<file path="src/rtl/demux1to4_reg_if.sv">
// demux1to4_reg_if: bundles the bus of the registered 1-to-4 demultiplexer.
//   Source side : i_valid, i_data, i_sel, i_auto   -> block ; o_ready back
//   Consumer side: o_valid[3:0], o_data0..3, o_ptr -> consumers ; i_ready[3:0] back
// The master modport is the environment (source plus the four consumers);
// the slave modport is the demultiplexer itself.
interface demux1to4_reg_if #(
   parameter int N = 32
);
   logic         i_valid;
   logic         o_ready;
   logic [N-1:0] i_data;
   logic [1:0]   i_sel;
   logic         i_auto;
   logic [1:0]   o_ptr;
   logic [3:0]   o_valid;
   logic [3:0]   i_ready;
   logic [N-1:0] o_data0;
   logic [N-1:0] o_data1;
   logic [N-1:0] o_data2;
   logic [N-1:0] o_data3;

   modport master (
      output i_valid, i_data, i_sel, i_auto, i_ready,
      input  o_ready, o_ptr, o_valid, o_data0, o_data1, o_data2, o_data3
   );

   modport slave (
      input  i_valid, i_data, i_sel, i_auto, i_ready,
      output o_ready, o_ptr, o_valid, o_data0, o_data1, o_data2, o_data3
   );
endinterface

</file>
<file path="src/rtl/demux1to4_reg.sv">
// demux1to4_reg: registered 1-to-4 demultiplexer with per-channel one-entry
// output registers and valid/ready handshakes on both sides.
// Ports:
//   i_clk  - clock, all state changes on the rising edge
//   i_rst  - synchronous reset, active-high; clears channels and pointer
//   bus    - demux1to4_reg_if.slave: input word stream (i_valid/o_ready/
//            i_data), routing controls (i_sel/i_auto), pointer (o_ptr) and
//            the four output channels (o_valid/i_ready/o_data0..3)
// Routing: target = i_auto ? round-robin pointer : i_sel. A blocked target
// stalls the input; it is never skipped, so per-channel order is preserved.
module demux1to4_reg #(
   parameter int N = 32
) (
   input  logic           i_clk,
   input  logic           i_rst,
   demux1to4_reg_if.slave bus
);

   logic [1:0]   ptr_r;
   logic [3:0]   valid_r;
   logic [N-1:0] data_r [4];

   logic [1:0]   tgt_s;
   logic         ready_s;
   logic         accept_s;
   logic [3:0]   load_s;
   logic [3:0]   valid_nxt_s;
   logic [1:0]   ptr_nxt_s;

   // Target selection, input handshake and next-state of flags and pointer
   always_comb begin
      tgt_s       = 2'd0;
      ready_s     = 1'b0;
      accept_s    = 1'b0;
      load_s      = 4'b0000;
      valid_nxt_s = valid_r;
      ptr_nxt_s   = ptr_r;

      if (bus.i_auto) begin
         tgt_s = ptr_r;
      end else begin
         tgt_s = bus.i_sel;
      end

      // A full target can still accept when its consumer drains it this cycle.
      ready_s  = ~valid_r[tgt_s] | bus.i_ready[tgt_s];
      accept_s = bus.i_valid & ready_s;

      if (accept_s) begin
         load_s = 4'b0001 << tgt_s;
      end else begin
         load_s = 4'b0000;
      end

      // Drains clear their flag; a load on the same edge sets it again.
      valid_nxt_s = (valid_r & ~bus.i_ready) | load_s;

      if (accept_s & bus.i_auto) begin
         ptr_nxt_s = ptr_r + 2'd1;
      end else begin
         ptr_nxt_s = ptr_r;
      end
   end

   // Channel flags, channel data registers and round-robin pointer
   always_ff @(posedge i_clk) begin
      if (i_rst) begin
         valid_r <= 4'b0000;
         ptr_r   <= 2'd0;
         for (int k = 0; k < 4; k++) begin
            data_r[k] <= {N{1'b0}};
         end
      end else begin
         valid_r <= valid_nxt_s;
         ptr_r   <= ptr_nxt_s;
         for (int k = 0; k < 4; k++) begin
            if (load_s[k]) begin
               data_r[k] <= bus.i_data;
            end
         end
      end
   end

   assign bus.o_ready = ready_s;
   assign bus.o_ptr   = ptr_r;
   assign bus.o_valid = valid_r;
   assign bus.o_data0 = data_r[0];
   assign bus.o_data1 = data_r[1];
   assign bus.o_data2 = data_r[2];
   assign bus.o_data3 = data_r[3];

endmodule

</file>
<file path="src/flat_wrapper.sv">
// flat-port wrapper written by rule: the top's interface ports become plain ports
module demux1to4_reg_flat 
#(
   parameter int N = 32
)
  (i_clk, i_rst, bus_i_valid, bus_i_data, bus_i_sel, bus_i_auto, bus_i_ready, bus_o_ready, bus_o_ptr, bus_o_valid, bus_o_data0, bus_o_data1, bus_o_data2, bus_o_data3);
  demux1to4_reg_if #(.N(N)) bus_i ();
  input  logic i_clk;
  input  logic i_rst;
  input wire logic [$bits(bus_i.i_valid)-1:0] bus_i_valid;
  input wire logic [$bits(bus_i.i_data)-1:0] bus_i_data;
  input wire logic [$bits(bus_i.i_sel)-1:0] bus_i_sel;
  input wire logic [$bits(bus_i.i_auto)-1:0] bus_i_auto;
  input wire logic [$bits(bus_i.i_ready)-1:0] bus_i_ready;
  output wire logic [$bits(bus_i.o_ready)-1:0] bus_o_ready;
  output wire logic [$bits(bus_i.o_ptr)-1:0] bus_o_ptr;
  output wire logic [$bits(bus_i.o_valid)-1:0] bus_o_valid;
  output wire logic [$bits(bus_i.o_data0)-1:0] bus_o_data0;
  output wire logic [$bits(bus_i.o_data1)-1:0] bus_o_data1;
  output wire logic [$bits(bus_i.o_data2)-1:0] bus_o_data2;
  output wire logic [$bits(bus_i.o_data3)-1:0] bus_o_data3;
  assign bus_i.i_valid = bus_i_valid;
  assign bus_i.i_data = bus_i_data;
  assign bus_i.i_sel = bus_i_sel;
  assign bus_i.i_auto = bus_i_auto;
  assign bus_i.i_ready = bus_i_ready;
  assign bus_o_ready = bus_i.o_ready;
  assign bus_o_ptr = bus_i.o_ptr;
  assign bus_o_valid = bus_i.o_valid;
  assign bus_o_data0 = bus_i.o_data0;
  assign bus_o_data1 = bus_i.o_data1;
  assign bus_o_data2 = bus_i.o_data2;
  assign bus_o_data3 = bus_i.o_data3;
  demux1to4_reg #(.N(N)) u_core (.i_clk(i_clk), .i_rst(i_rst), .bus(bus_i));
endmodule
</file>
<file path="config.mk">
export PLATFORM = ihp-sg13g2
export DESIGN_NAME = demux1to4_reg_flat
export DESIGN_NICKNAME = d
export VERILOG_FILES = /design/src/rtl/demux1to4_reg_if.sv /design/src/rtl/demux1to4_reg.sv /design/src/flat_wrapper.sv
export SDC_FILE = /design/constraint.sdc
export NUM_CORES = 1
export LEC_CHECK = 0
export BUFFER_PORTS_ARGS = -buffer_cell sg13g2_buf_4
export CAP_MARGIN = 20
export CELL_PAD_IN_SITES_DETAIL_PLACEMENT = 1
export CELL_PAD_IN_SITES_GLOBAL_PLACEMENT = 1
export CORE_MARGIN = 25
export CORE_UTILIZATION = 40
export CTS_CLUSTER_DIAMETER = 120
export CTS_CLUSTER_SIZE = 7
export DETAILED_ROUTE_END_ITERATION = 10
export PLACE_DENSITY = 0.83
export SYNTH_ARGS = -nofsm -noshare
export SYNTH_HDL_FRONTEND = slang
export SYNTH_SLANG_ARGS = --single-unit
</file>
<file path="constraint.sdc">
create_clock -name i_clk -period 2.6 [get_ports i_clk]
set_input_delay 0.39 -clock i_clk [delete_from_list [all_inputs] [get_ports i_clk]]
set_output_delay 0.39 -clock i_clk [all_outputs]
set_load 0.01 [all_outputs]
</file>
Word level (Yosys, flattened, before mapping) --
Memory sizes are Yosys's and may differ from the RTL's. Index checks and enable logic that the tools add are counted.
Storage, ports and cells: register bits after elaboration 6, latch bits 0, bits in writable memories 128, ROM bits 0, input bits 42, output and inout port bits 135, memories kept 1
Memories:
- u_core.data_r | words 4, width 32, rd ports 4, clocked after memory_dff 0, write ports 4, RTL line demux1to4_reg.sv:21 | logic [N-1:0] data_r [4];
Operators by class: add/sub/neg operators 1, multipliers 0, div/mod/pow operators 0, magnitude comparators 1, equality and inequality tests 0, shift operators 1, mux-type cells 24, bitwise logic cells 11, reduce and logical (&&, ||, !) cells 0
Operators with widths (number):
- $mux 32 | 4
- $mux 1 | 16
- $or 1x1->1 | 5
- $and 4x4->4 | 1
- $bmux 1 s2 | 2
- $mux 4 | 1
- $not 4->4 | 1
- $or 4x4->4 | 1
- $shl 1x2->4 const A | 1
- $lt 2x3->1 const B | 1
- $add 2x1->2 const B | 1
- $and 1x1->1 | 2
- $mux 2 | 1
- $not 1->1 | 1

Depth between registers and ports, before layout --
Gate-level depths: netlist of the first run.
depth in word-level cells 11, mapped depth 8, mapped depth without buffers 4

Least setup slack after synthesis of the first run --
OpenSTA, ideal clock, no wires.
kind input to register, start input bus_i_auto, end memory u_core.data_r[0][10], data arrival time 1.215 ns, required time 2.472 ns, slack 1.257 ns, stages on the path 6, path through mux2_2 -> buf_8 -> nor4_2 -> buf_8 -> nand2_1 -> o21ai_1
RTL lines:
- start: declaration | RTL line flat_wrapper.sv:13 | input wire logic [$bits(bus_i.i_auto)-1:0] bus_i_auto;
- end: declaration | RTL line demux1to4_reg.sv:21

Final worst setup path of the first run --
start register u_core.ptr_r[1], in the netlist u_core.bus.o_ptr[1], end output bus_o_ready
Between the ends: longest elaborated chain between the ends 5
Ends and longest elaborated chain:
- start: declaration | RTL line demux1to4_reg.sv:19 | logic [1:0] ptr_r;
- start signal: assignment | RTL line demux1to4_reg.sv:75 | ptr_r <= ptr_nxt_s;
- $mux 2 (*) | RTL line demux1to4_reg.sv:39 | if (bus.i_auto) begin
- $bmux 1 s2 | RTL line demux1to4_reg.sv:46 | ready_s = ~valid_r[tgt_s] | bus.i_ready[tgt_s];
- $mux 1 (implied by the code) | RTL line demux1to4_reg.sv:46
- $not 1->1 | RTL line demux1to4_reg.sv:46
- $or 1x1->1 (*) | RTL line demux1to4_reg.sv:46
- end: declaration | RTL line flat_wrapper.sv:15 | output wire logic [$bits(bus_i.o_ready)-1:0] bus_o_ready;
Mark *: on every way between the ends. The rest lies on a longest branch, timed or not. The select of a mux whose other input is x is not followed.

==> reports/metrics.cfg, run 1 <==
[outcome]
status = finished, violations left
violations = max-fanout violations

[place]
hpwl_um = 22500
gp_congestion = 0.542
port_buffers = 176

[worst_setup_path]
worst_ep_required_time_ns = 2.21
rrSetupSlack_ns = 1.02
reg2reg_from = u_core.bus.o_ptr[0]$_SDFFE_PP0P_
cp-end-kind = output pin
r2r_end = u_core.data_r[2][17]$_SDFFCE_PN0P_
cp.arrival_ns = 1.39
crit_fanout = 8
crit_top_cell = mux2_2
cpPeakStageDelay_ns = 0.23
critPathLaunchType = flop
cp_slowest_cell = mux2_2
r2r_cells = 6
worstSetupStartpoint = u_core.bus.o_ptr[1]$_SDFFE_PP0P_
crit_type = flop to output pin
crit_chain = mux2_2 -> buf_1 -> mux2_2 -> o21ai_1 -> buf_4

[min_path]
min-delay-start = bus_i_data[8]
min_path_cells = 3
hold_end = u_core.data_r[3][8]$_SDFFCE_PN0P_
hold_class = input pin to flop

[timing]
worst_slew_pin_slew_ns = 0.352
final-hold-violation-count = 0
slew_violations = 0
rsz0062_at_grt = no
period_needed_ns = 1.78
drv_fanout = 1
finalSetupViolCount = 0
fmax_mhz = 562
setup_tns_ns = 0
fin_skew_ns = 0.00703
relSlewSlack = 0.860
timing.final.crit_share = 0.684

[clock_network]
cts.reportedPaths.clkPinSlew_ns = 0.03
htreeDepth = 5
cts_hold_buffers = 0
cts_sinks = 134
insertion_delay_ns = 0.37
clk_path_buf_depth = 3
cts_setup_buffers = 0
cts_tree = built
cts_resized = 0
cts_root_buf = buf_8
cts_made_buffers = 49

[global_route]
grt_max_degree = 17
overflow = 0
grt_pass1_vias = 5546
antenna_found_initial = 0
grt_use_total = 0.0866
grt_pass1_wl_um = 43000

[power_and_ir_drop]
power_leakage_uw = 0.648
ir_worst_vdd_uv = 9470
pwr_density_cell_nw_per_um2 = 382

[logic_synthesis]
netlist.area_leader.share = 0.632
yosys.area.top_type = dfrbpq_1
ys_seq_area_frac = 0.632
syn-cell-area_sq_um = 10400
yosysWarnings = 1
syn_area_per_cell_sq_um = 17.1
synth.most_common_cell = dfrbpq_1
synth-seq-cells = 134
synth.distinct_cells = 26
synthFlopType = dfrbpq_1
syn_inst = 606
ys_top_cells_by_area = dfrbpq_1 (63%), o21ai_1 (12%), inv_1 (6.9%)
synth_common_cells = dfrbpq_1 (134), o21ai_1 (132), inv_1 (131), nand2_1 (66), nand3_1 (64)

[die]
io_pins = 177
die_x_um = 211
rows = 42
die_h_um = 211
dieArea_sq_um = 44600
nWellTaps = 0
initial_core_util = 0.408
coreArea_sq_um = 25500

[layout]
final_util = 0.605
insertedDiodeCount = 0
area_delta_synth_final_pct = 48.2
fill_cells = 1666
drive_above_1_share = 0.243
nets = 1014

[routing]
drtAntennaViolNets = 0
drt_first_pass_iters = 4
drt_first_iter_violations = 242
vias = 4914
drt_wl_total_um = 28900
vias_per_cell = 5.03
drc_errors = 0
post_drt_wl_per_cell_um = 29.6

[job]
drv_cap = 0

==> flip-flops by register name (all words and copies together) (netlist names) <==
register / flops
u_core.data_r: 128
u_core.bus.o_valid: 4
u_core.bus.o_ptr: 2
==> cell usage in the layout (no fill, tap or decap), types with 7 or more instances in the layout <==
cell / Yosys / final
buf_4: 1 / 179
buf_1: 17 / 42
buf_16: 0 / 16
nand3_1: 64 / 64
o21ai_1: 132 / 132
nor2b_1: 7 / 7
tiehi: 1 / 134
nand2_1: 66 / 66
inv_1: 131 / 137
dfrbpq_1: 134 / 134
buf_8: 5 / 33
nand2b_1: 7 / 7
==> how the worst max path moves through the flow <==
stage / to / depth (start not counted) / slack (ns)
6_report: bus_o_ready / 5 / 0.82
5_1_grt: bus_o_ready / 5 / 0.72
4_1_cts: bus_o_ready / 5 / 0.80
3_5_place_dp: u_core.data_r[2][17]$_SDFFCE_PN0P_ / 7 / 0.75
3_3_place_gp: u_core.data_r[0][7]$_SDFFCE_PN0P_ / 8 / 0.76
2_1_floorplan: u_core.data_r[0][10]$_SDFFCE_PN0P_ / 6 / 1.26
==> through the flow <==
| step | worst slack, ns | power, uW | hold WS [ns] | cell area, sq um | cells |
|---|---|---|---|---|---|
| after floorplan | 1.26 | 3100 | 0.301 | 11300 | 739 |
| after global placement | 0.764 | 3300 | 0.289 | 13900 | 921 |
| after global routing | 0.724 | 6050 | 0.174 | 15400 | 976 |
| final | 0.820 | 5870 | 0.200 | 15400 | 976 |
| after detailed placement | 0.754 | 3310 | 0.294 | 13900 | 921 |
| after CTS | 0.801 | 5900 | 0.172 | 15400 | 976 |
==> power by group <==
part	total, uW	switching [uW]	internal (uW)
logic	359	208	150
clock network	2590	760	1830
registers	2930	30.1	2900
==> final cells by class <==
type                       instances  area [sq um]  area share
timing repair buffer             223          2920       0.190
tie                              134           973      0.0632
inverter                         131           713      0.0463
sequential                       134          6560       0.427
multi-input combinational        299          2680       0.174
clock buffer                      49          1500      0.0977
clock inverter                     6          32.7     0.00212
==> cell families (layout without fill, tap and decap cells) <==
family                 Yosys count  count (layout)  synth area share
AOI/OAI and AO/OA              136             136             0.120
and+or+nand+nor                158             158             0.129
muxes                            5               5           0.00944
DFF                            134             134             0.632
other                            1             134          0.000699
buffers and inverters          172             409             0.109
==> critical path, delay by kind of cell, from the launching register on <==
family          cells  cell delay, ns
compound gates      1            0.13
mux                 2            0.37
buf+inv             2            0.31
flops               1            0.21
==> per-layer routing <==
metal   GRT usage  vias to the layer above  wire length [um]
Metal1          -                     2621                 -
Metal2      0.220                     2260             16000
Metal3      0.136                       31             12600
Metal4          0                        2               273
Metal5          0                        -                 7
(Power assumes the default switching activity.)
==> run 2: changes to the inputs <==
--- a/config.mk
+++ b/config.mk
@@ -5,16 +5,17 @@
 export SDC_FILE = /design/constraint.sdc
 export NUM_CORES = 1
 export LEC_CHECK = 0
+export ABC_AREA = 1
 export BUFFER_PORTS_ARGS = -buffer_cell sg13g2_buf_4
 export CAP_MARGIN = 20
 export CELL_PAD_IN_SITES_DETAIL_PLACEMENT = 1
 export CELL_PAD_IN_SITES_GLOBAL_PLACEMENT = 1
 export CORE_MARGIN = 25
-export CORE_UTILIZATION = 40
+export CORE_UTILIZATION = 39
 export CTS_CLUSTER_DIAMETER = 120
 export CTS_CLUSTER_SIZE = 7
 export DETAILED_ROUTE_END_ITERATION = 10
-export PLACE_DENSITY = 0.83
+export PLACE_DENSITY = 0.82
 export SYNTH_ARGS = -nofsm -noshare
 export SYNTH_HDL_FRONTEND = slang
 export SYNTH_SLANG_ARGS = --single-unit
==> constraint.sdc (replaced) <==
create_clock -name i_clk -period 1.45 [get_ports i_clk]
set_input_delay 0.2175 -clock i_clk [delete_from_list [all_inputs] [get_ports i_clk]]
set_output_delay 0.2175 -clock i_clk [all_outputs]
set_load 0.01 [all_outputs]
==> run 2 against run 1 <==
  * The flow still finishes with violations (max-fanout violations)
  * Synthesized cell count up 8.1%
  * Count of clock-buffer cells in the layout unchanged
  * Setup slack worse by 0.79 ns
  * Total power up 82%
  * Sequential cell count unchanged
  * Largest cell class unchanged
  * Highest routed layer is now Metal4
==> reports/metrics.cfg, run 2 <==
[die]
io_pins = 177  ; unchanged
die_h_um = 222  ; +5.4%
nWellTaps = 0  ; unchanged
initial_core_util = 0.397  ; -0.0110
coreArea_sq_um = 29200  ; +15%
die_x_um = 222  ; +5.4%
dieArea_sq_um = 49500  ; +11%
rows = 45  ; +7.1%

[layout]
layout_common_cells = buf_4 (188), nand3_1 (137), nand2_1 (134), tiehi (134), dfrbpq_1 (132)
layout_commonest_cell = buf_4
area_delta_synth_final_pct = 50.6
insertedDiodeCount = 0  ; unchanged
nets = 1141  ; +13%
largest-register = u_core.data_r
largest_reg_flops = 128  ; unchanged
final_util = 0.598  ; -0.00687
drive_above_1_share = 0.284  ; +0.0409

[timing]
relSlewSlack = 0.917  ; +0.0572
rsz0062_at_grt = yes
slew_violations = 0  ; unchanged
fmax_mhz = 703
final-hold-violation-count = 0  ; unchanged
whs_ns = 0.0282  ; -0.171 ns
finalSetupViolCount = 0  ; unchanged
worst_slew_pin_slew_ns = 0.208  ; -0.144 ns
timing.final.crit_share = 0.981
drv_fanout = 1  ; unchanged
fin_skew_ns = 0.0145  ; +0.00751 ns
period_needed_ns = 1.42

[routing]
drt_first_iter_violations = 304  ; +26%
vias = 6130  ; +25%
drc_errors = 0  ; unchanged
post_drt_wl_per_cell_um = 30.3  ; +2.5%
drt_wl_total_um = 33400  ; +16%
vias_per_cell = 5.56  ; +10%
drtAntennaViolNets = 0  ; unchanged
drt_first_pass_iters = 4  ; unchanged

[clock_network]
cts_tree = built
cts.reportedPaths.clkPinSlew_ns = 0.03  ; about the same
htreeDepth = 5  ; unchanged
cts_root_buf = buf_8
cts_made_buffers = 49  ; unchanged
insertion_delay_ns = 0.38  ; about the same
cts_sinks = 134  ; unchanged
clk_path_buf_depth = 3  ; unchanged

[outcome]
status = finished, violations left
violations = max-fanout violations

[place]
hpwl_um = 25500  ; +14%
gp_congestion = 0.533  ; -1.6%
port_buffers = 176  ; unchanged

[logic_synthesis]
syn_area_per_cell_sq_um = 17.7  ; +3.4%
ys_top_cells_by_area = dfrbpq_1 (57%), nand4_1 (12%), nand3_1 (11%)
yosys.area_share.simple = 0.337  ; +0.208
synth_mux_area_frac = 0  ; -0.00944
synth_common_cells = nand2_1 (138), nand3_1 (137), dfrbpq_1 (134), nand4_1 (129), buf_1 (42)
synth.most_common_cell = nand2_1
syn_inst = 655  ; +8.1%
synth.distinct_cells = 18  ; -31%
ys_seq_area_frac = 0.566  ; -0.0664
synth_xor_area_frac = 0  ; unchanged
syn-cell-area_sq_um = 11600  ; +12%
netlist.area_leader.share = 0.566  ; -0.0664
yosys.area.top_type = dfrbpq_1
synthFlopType = dfrbpq_1
yosysWarnings = 1  ; unchanged
synth-compound-area-share = 0.00516  ; -0.115
synth-seq-cells = 134  ; unchanged
synth_comb_area_leader = simple AND/OR/NAND/NOR gates

[worst_setup_path]
crit_type = flop to output pin
reg2reg_from = u_core.bus.o_ptr[1]$_SDFFE_PP0P_
worst_ep_required_time_ns = 1.23  ; -0.98 ns
crit_fanout = 6  ; -2
r2r_end = u_core.data_r[2][17]$_SDFFCE_PN0P_
rrSetupSlack_ns = 0.07  ; -0.95 ns
critPathLaunchType = flop
cp-end-kind = output pin
worstSetupStartpoint = u_core.bus.o_ptr[1]$_SDFFE_PP0P_
cp.arrival_ns = 1.20  ; -0.19 ns
r2r_cells = 12  ; +6

[power_and_ir_drop]
ir_worst_vdd_uv = 6000  ; -37%
pwr_density_cell_nw_per_um2 = 613  ; +61%
power_leakage_uw = 0.761  ; +18%

[min_path]
hold_end = u_core.data_r[0][30]$_SDFFCE_PN0P_
min_path_cells = 3  ; unchanged
hold_class = input pin to flop
min-delay-start = bus_i_data[30]

[global_route]
grt_pass1_wl_um = 48700  ; +13%
grt_pass1_vias = 6503  ; +17%
overflow = 0  ; unchanged
grt_use_total = 0.0885  ; +0.00192
grt_max_degree = 17  ; unchanged
antenna_found_initial = 0  ; unchanged

[job]
drv_cap = 0  ; unchanged

## run 2: changes by cell type in the layout (fill, tap and decap cells not counted), moves of 25 or more
cell / delta
buf_8: +25
o21ai_1: -132
nand3_1: +73
inv_1: -122
buf_1: +42
nand2_1: +68
nand4_1: +128
## run 2: worst max-delay path by stage
stage	slack [ns]	to	cells after the start
final	0.03	bus_o_ready	7
after global routing	-0.05	bus_o_ready	8
after CTS	0.002	bus_o_ready	8
after detailed placement	-0.02	u_core.data_r[1][20]$_SDFFCE_PN0P_	13
after global placement	0.07	u_core.data_r[2][10]$_SDFFCE_PN0P_	14
after floorplan	0.31	u_core.data_r[0][27]$_SDFFCE_PN0P_	13
## run 2: critical path, stage by stage (launching register included)
cell      delay, ns
dfrbpq_2       0.20
nand2_1        0.06
nand2_2        0.10
nand3_1        0.08
nand2_1        0.08
nor2_2         0.09
nand2_2        0.13
buf_8          0.11
## run 2: final cells by class
type	count	area [sq um]
clock buffer	49	1500
fill	1919	11800
sequential	134	6570
tie	134	973
inverter	12	78.0
timing repair buffer	332	4330
clock inverter	6	32.7
multi-input combinational	436	3990
## run 2: per-layer routing
layer | track usage | up-vias | wire (um)
Metal2 | 0.225 | 2846 | 18600
Metal1 | - | 3211 | -
Metal4 | 0.000269 | 0 | 404
Metal5 | 0 | - | 0
Metal3 | 0.138 | 73 | 14500
## run 2: repair_timing
item / 4_1_cts / 5_1_grt
setup buffers: 3 / 13
hold endpoints to repair: 5 / 20
pin swaps: 2 / 10
gates resized for setup: 2 / 35
hold buffers: 2 / 9
endpoints found under the setup margin: 1 / 104
## run 2: logic make-up after synthesis
kind of cell,after synthesis
AO/OA/AOI/OAI,6
flip-flops,134
AND/OR/NAND/NOR,430
buffers and inverters,84
other,1
## run 2: report_power, final
part           internal [uW]  switching [uW]
clock network           3280            1380
logic                    378             452
registers               5170            53.1
total                   8830            1880
## run 2: stage by stage
step	instances	TNS, ns	total power [uW]	setup WS [ns]	cell area [sq um]
floorplan	788	0	5630	0.307	12600
global placement	1022	0	6020	0.0711	15500
detailed placement	1022	-0.0516	6040	-0.0150	15500
CTS	1081	0	10700	0.00204	17100
global route	1103	-0.423	11000	-0.0533	17500
finish	1103	0	10700	0.0283	17500
==> run 3: changes to the inputs <==
--- a/config.mk
+++ b/config.mk
@@ -6,16 +6,16 @@
 export NUM_CORES = 1
 export LEC_CHECK = 0
 export ABC_AREA = 1
-export BUFFER_PORTS_ARGS = -buffer_cell sg13g2_buf_4
 export CAP_MARGIN = 20
 export CELL_PAD_IN_SITES_DETAIL_PLACEMENT = 1
 export CELL_PAD_IN_SITES_GLOBAL_PLACEMENT = 1
 export CORE_MARGIN = 25
-export CORE_UTILIZATION = 39
+export CORE_UTILIZATION = 40
 export CTS_CLUSTER_DIAMETER = 120
 export CTS_CLUSTER_SIZE = 7
 export DETAILED_ROUTE_END_ITERATION = 10
-export PLACE_DENSITY = 0.82
+export DONT_BUFFER_PORTS = 1
+export PLACE_DENSITY = 0.74
 export SYNTH_ARGS = -nofsm -noshare
 export SYNTH_HDL_FRONTEND = slang
 export SYNTH_SLANG_ARGS = --single-unit
==> run 3 against run 2 <==
  * The run still ends with max-fanout violations unresolved
  * Sequential share of layout area rose by 5.3 points
  * Non-clock buffer count fell by 158
  * Sequential cell count unchanged
  * Clock power about the same
  * Final area decreased by 12%
  * Via count fell by 4.0%
  * Sequential power is 0.8% higher
  * Critical endpoint unchanged
  * Largest cell class unchanged
  * Largest power group unchanged
==> reports/metrics.cfg, run 3 (synthesized netlist as in run 2, its figures left out) <==
[outcome]
status = finished, violations left
violations = max-fanout violations

[layout]
largest-register = u_core.data_r
layout_commonest_cell = nand3_1
layout_common_cells = nand3_1 (137), tiehi (134), nand2_1 (132), dfrbpq_1 (132), nand4_1 (129)
drive_above_1_share = 0.145  ; -0.139
stdcell_area_sq_um = 15300  ; -12%
final_util = 0.543  ; -0.0543
nets = 983  ; -14%
register_area_sq_um = 6570  ; unchanged
fill_cells = 1842  ; -4.0%
largest_reg_flops = 128  ; unchanged
insertedDiodeCount = 0  ; unchanged
area_delta_synth_final_pct = 32.0
multi_input_area_sq_um = 4010  ; +0.45%

[clock_network]
cts_sinks = 134  ; unchanged
htreeDepth = 5  ; unchanged
cts.reportedPaths.clkPinSlew_ns = 0.03  ; about the same
insertion_delay_ns = 0.37  ; about the same
cts_root_buf = buf_8
clk_path_buf_depth = 3  ; unchanged
cts_made_buffers = 49  ; unchanged
cts_tree = built

[worst_setup_path]
cp.depth = 8  ; +1
cp_slowest_cell = dfrbpq_2
r2r_end = u_core.data_r[1][25]$_SDFFCE_PN0P_
cp-end-kind = output pin
crit_chain = inv_2 -> nand2_2 -> nand2_2 -> nand3_1 -> nand2_1 -> nor2_2 -> nand2_2 -> buf_8
crit_fanout = 5  ; -1
crit_type = flop to output pin
worst-path-buf-inv = 2  ; +1
r2r_cells = 12  ; unchanged
cpPeakStageDelay_ns = 0.21  ; about the same
cp.arrival_ns = 1.17  ; -0.03 ns
critPathLaunchType = flop
rrSetupSlack_ns = 0.07  ; about the same
crit_top_cell = nand2_2
worstSetupStartpoint = u_core.bus.o_ptr[1]$_SDFFE_PP0P_
critPathTopFamily = simple AND/OR/NAND/NOR gates
critPathCapture = bus_o_ready
reg2reg_from = u_core.bus.o_ptr[1]$_SDFFE_PP0P_
worst_ep_required_time_ns = 1.23  ; about the same

[timing]
drv_fanout = 1  ; unchanged
period_needed_ns = 1.39  ; -0.0359 ns
slew_violations = 0  ; unchanged
relSlewSlack = 0.919  ; +0.00190
fmax_mhz = 722  ; +2.6%
worst_slew_pin_slew_ns = 0.203  ; -0.00477 ns
fin_ws_ns = 0.0642  ; +0.0359 ns
fin_skew_ns = 0.00704  ; -0.00750 ns
finalSetupViolCount = 0  ; unchanged
final-hold-violation-count = 0  ; unchanged
rsz0062_at_grt = yes
timing.final.crit_share = 0.956  ; -0.0248
setup_tns_ns = 0  ; unchanged

[place]
gp_congestion = 0.553  ; +3.7%
post-place-ws_ns = -0.0283  ; -0.0133 ns
placed_cell_area_sq_um = 12800  ; -17%
port_buffers = 0  ; -100%
hpwl_um = 25100  ; -1.7%

[routing]
drt_first_iter_violations = 354  ; +16%
vias = 5887  ; -4.0%
drt_wl_total_um = 32700  ; -2.1%
drt_first_pass_iters = 4  ; unchanged
drc_errors = 0  ; unchanged
post_drt_wl_per_cell_um = 34.6  ; +14%
vias_per_cell = 6.23  ; +12%
drtAntennaViolNets = 0  ; unchanged

[min_path]
hold_class = input pin to flop
min_path_cells = 3  ; unchanged

[die]
die_h_um = 220  ; -0.98%
io_pins = 177  ; unchanged
rows = 44  ; -2.2%
coreArea_sq_um = 28200  ; -3.6%
die_x_um = 220  ; -0.98%
initial_core_util = 0.412  ; +0.0148
dieArea_sq_um = 48500  ; -1.9%
nWellTaps = 0  ; unchanged

[global_route]
grt_pass1_vias = 6112  ; -6.0%
antenna_found_initial = 0  ; unchanged
grt_use_total = 0.0897  ; +0.00113
grtUsagemetal2 = 0.231  ; +0.00643
overflow = 0  ; unchanged
use_metal3 = 0.137  ; -0.000934
busiest_layer = Metal2
metal4_usage = 0.000182  ; -0.0000870
grt_pass1_wl_um = 48400  ; -0.56%
grt_max_degree = 17  ; unchanged

[power_and_ir_drop]
ir_worst_vdd_uv = 8720  ; +45%
power.total_uw = 10600  ; -0.99%
pwr_density_cell_nw_per_um2 = 693  ; +13%
power_leakage_uw = 0.816  ; +7.1%

[job]
drv_cap = 0  ; unchanged

[run 3: per-stage QoR]
step	hold WS, ns	std cells
floorplan	0.303	788
CTS	0.0254	940
global placement	0.276	844
detailed placement	0.276	844
finish	0.0538	945
global route	0.0414	945
[run 3: worst reg2reg max path, stage delays in order, from the launching register on]
cell      delay (ns)
dfrbpq_2        0.21
inv_2           0.04
nand2_2         0.04
nand2_2         0.09
nand3_1         0.06
nand2_1         0.06
nor2_2          0.08
nand2_2         0.11
nand3_1         0.08
buf_2           0.13
buf_2           0.15
nand3_1         0.12
nand2_1         0.08
[run 3: report_power, final]
part           switching, uW  internal [uW]
clock                   1410           3280
sequential              99.6           5170
combinational            381            263
[run 3: per-layer routing]
| metal | vias up | wire length [um] |
|---|---|---|
| Metal5 | - | 22 |
| Metal1 | 2892 | - |
| Metal3 | 150 | 14200 |
| Metal4 | 4 | 623 |
| Metal2 | 2841 | 17900 |
[run 3: worst min-delay path by stage]
stage | end | startpoint | slack (ns)
6_report | u_core.bus.o_ptr[1]$_SDFFE_PP0P_ | bus_i_valid | 0.05
4_1_cts | u_core.bus.o_ptr[1]$_SDFFE_PP0P_ | bus_i_valid | 0.03
2_1_floorplan | u_core.data_r[0][10]$_SDFFCE_PN0P_ | u_core.data_r[0][10]$_SDFFCE_PN0P_ | 0.30
3_5_place_dp | u_core.bus.o_valid[1]$_SDFF_PP0_ | i_rst | 0.28
3_3_place_gp | u_core.bus.o_valid[1]$_SDFF_PP0_ | i_rst | 0.28
5_1_grt | u_core.bus.o_ptr[1]$_SDFFE_PP0P_ | bus_i_valid | 0.04
[run 3: final cells by class]
class                           instances  area share
Clock buffer                           49      0.0982
Clock inverter                          6     0.00213
Tie cell                              134      0.0635
Sequential cell                       134       0.429
Inverter                               12     0.00486
Timing Repair Buffer                  174       0.141
Multi-Input combinational cell        436       0.262
[run 3: what timing repair did]
action / 4_1_cts / 5_1_grt
resized for setup: 7 / 51
endpoints found under the setup margin: 11 / 118
hold endpoints to repair: 133 / 0
pin swaps: 4 / 10
setup buffers: 2 / 6
hold buffers: 39 / 0
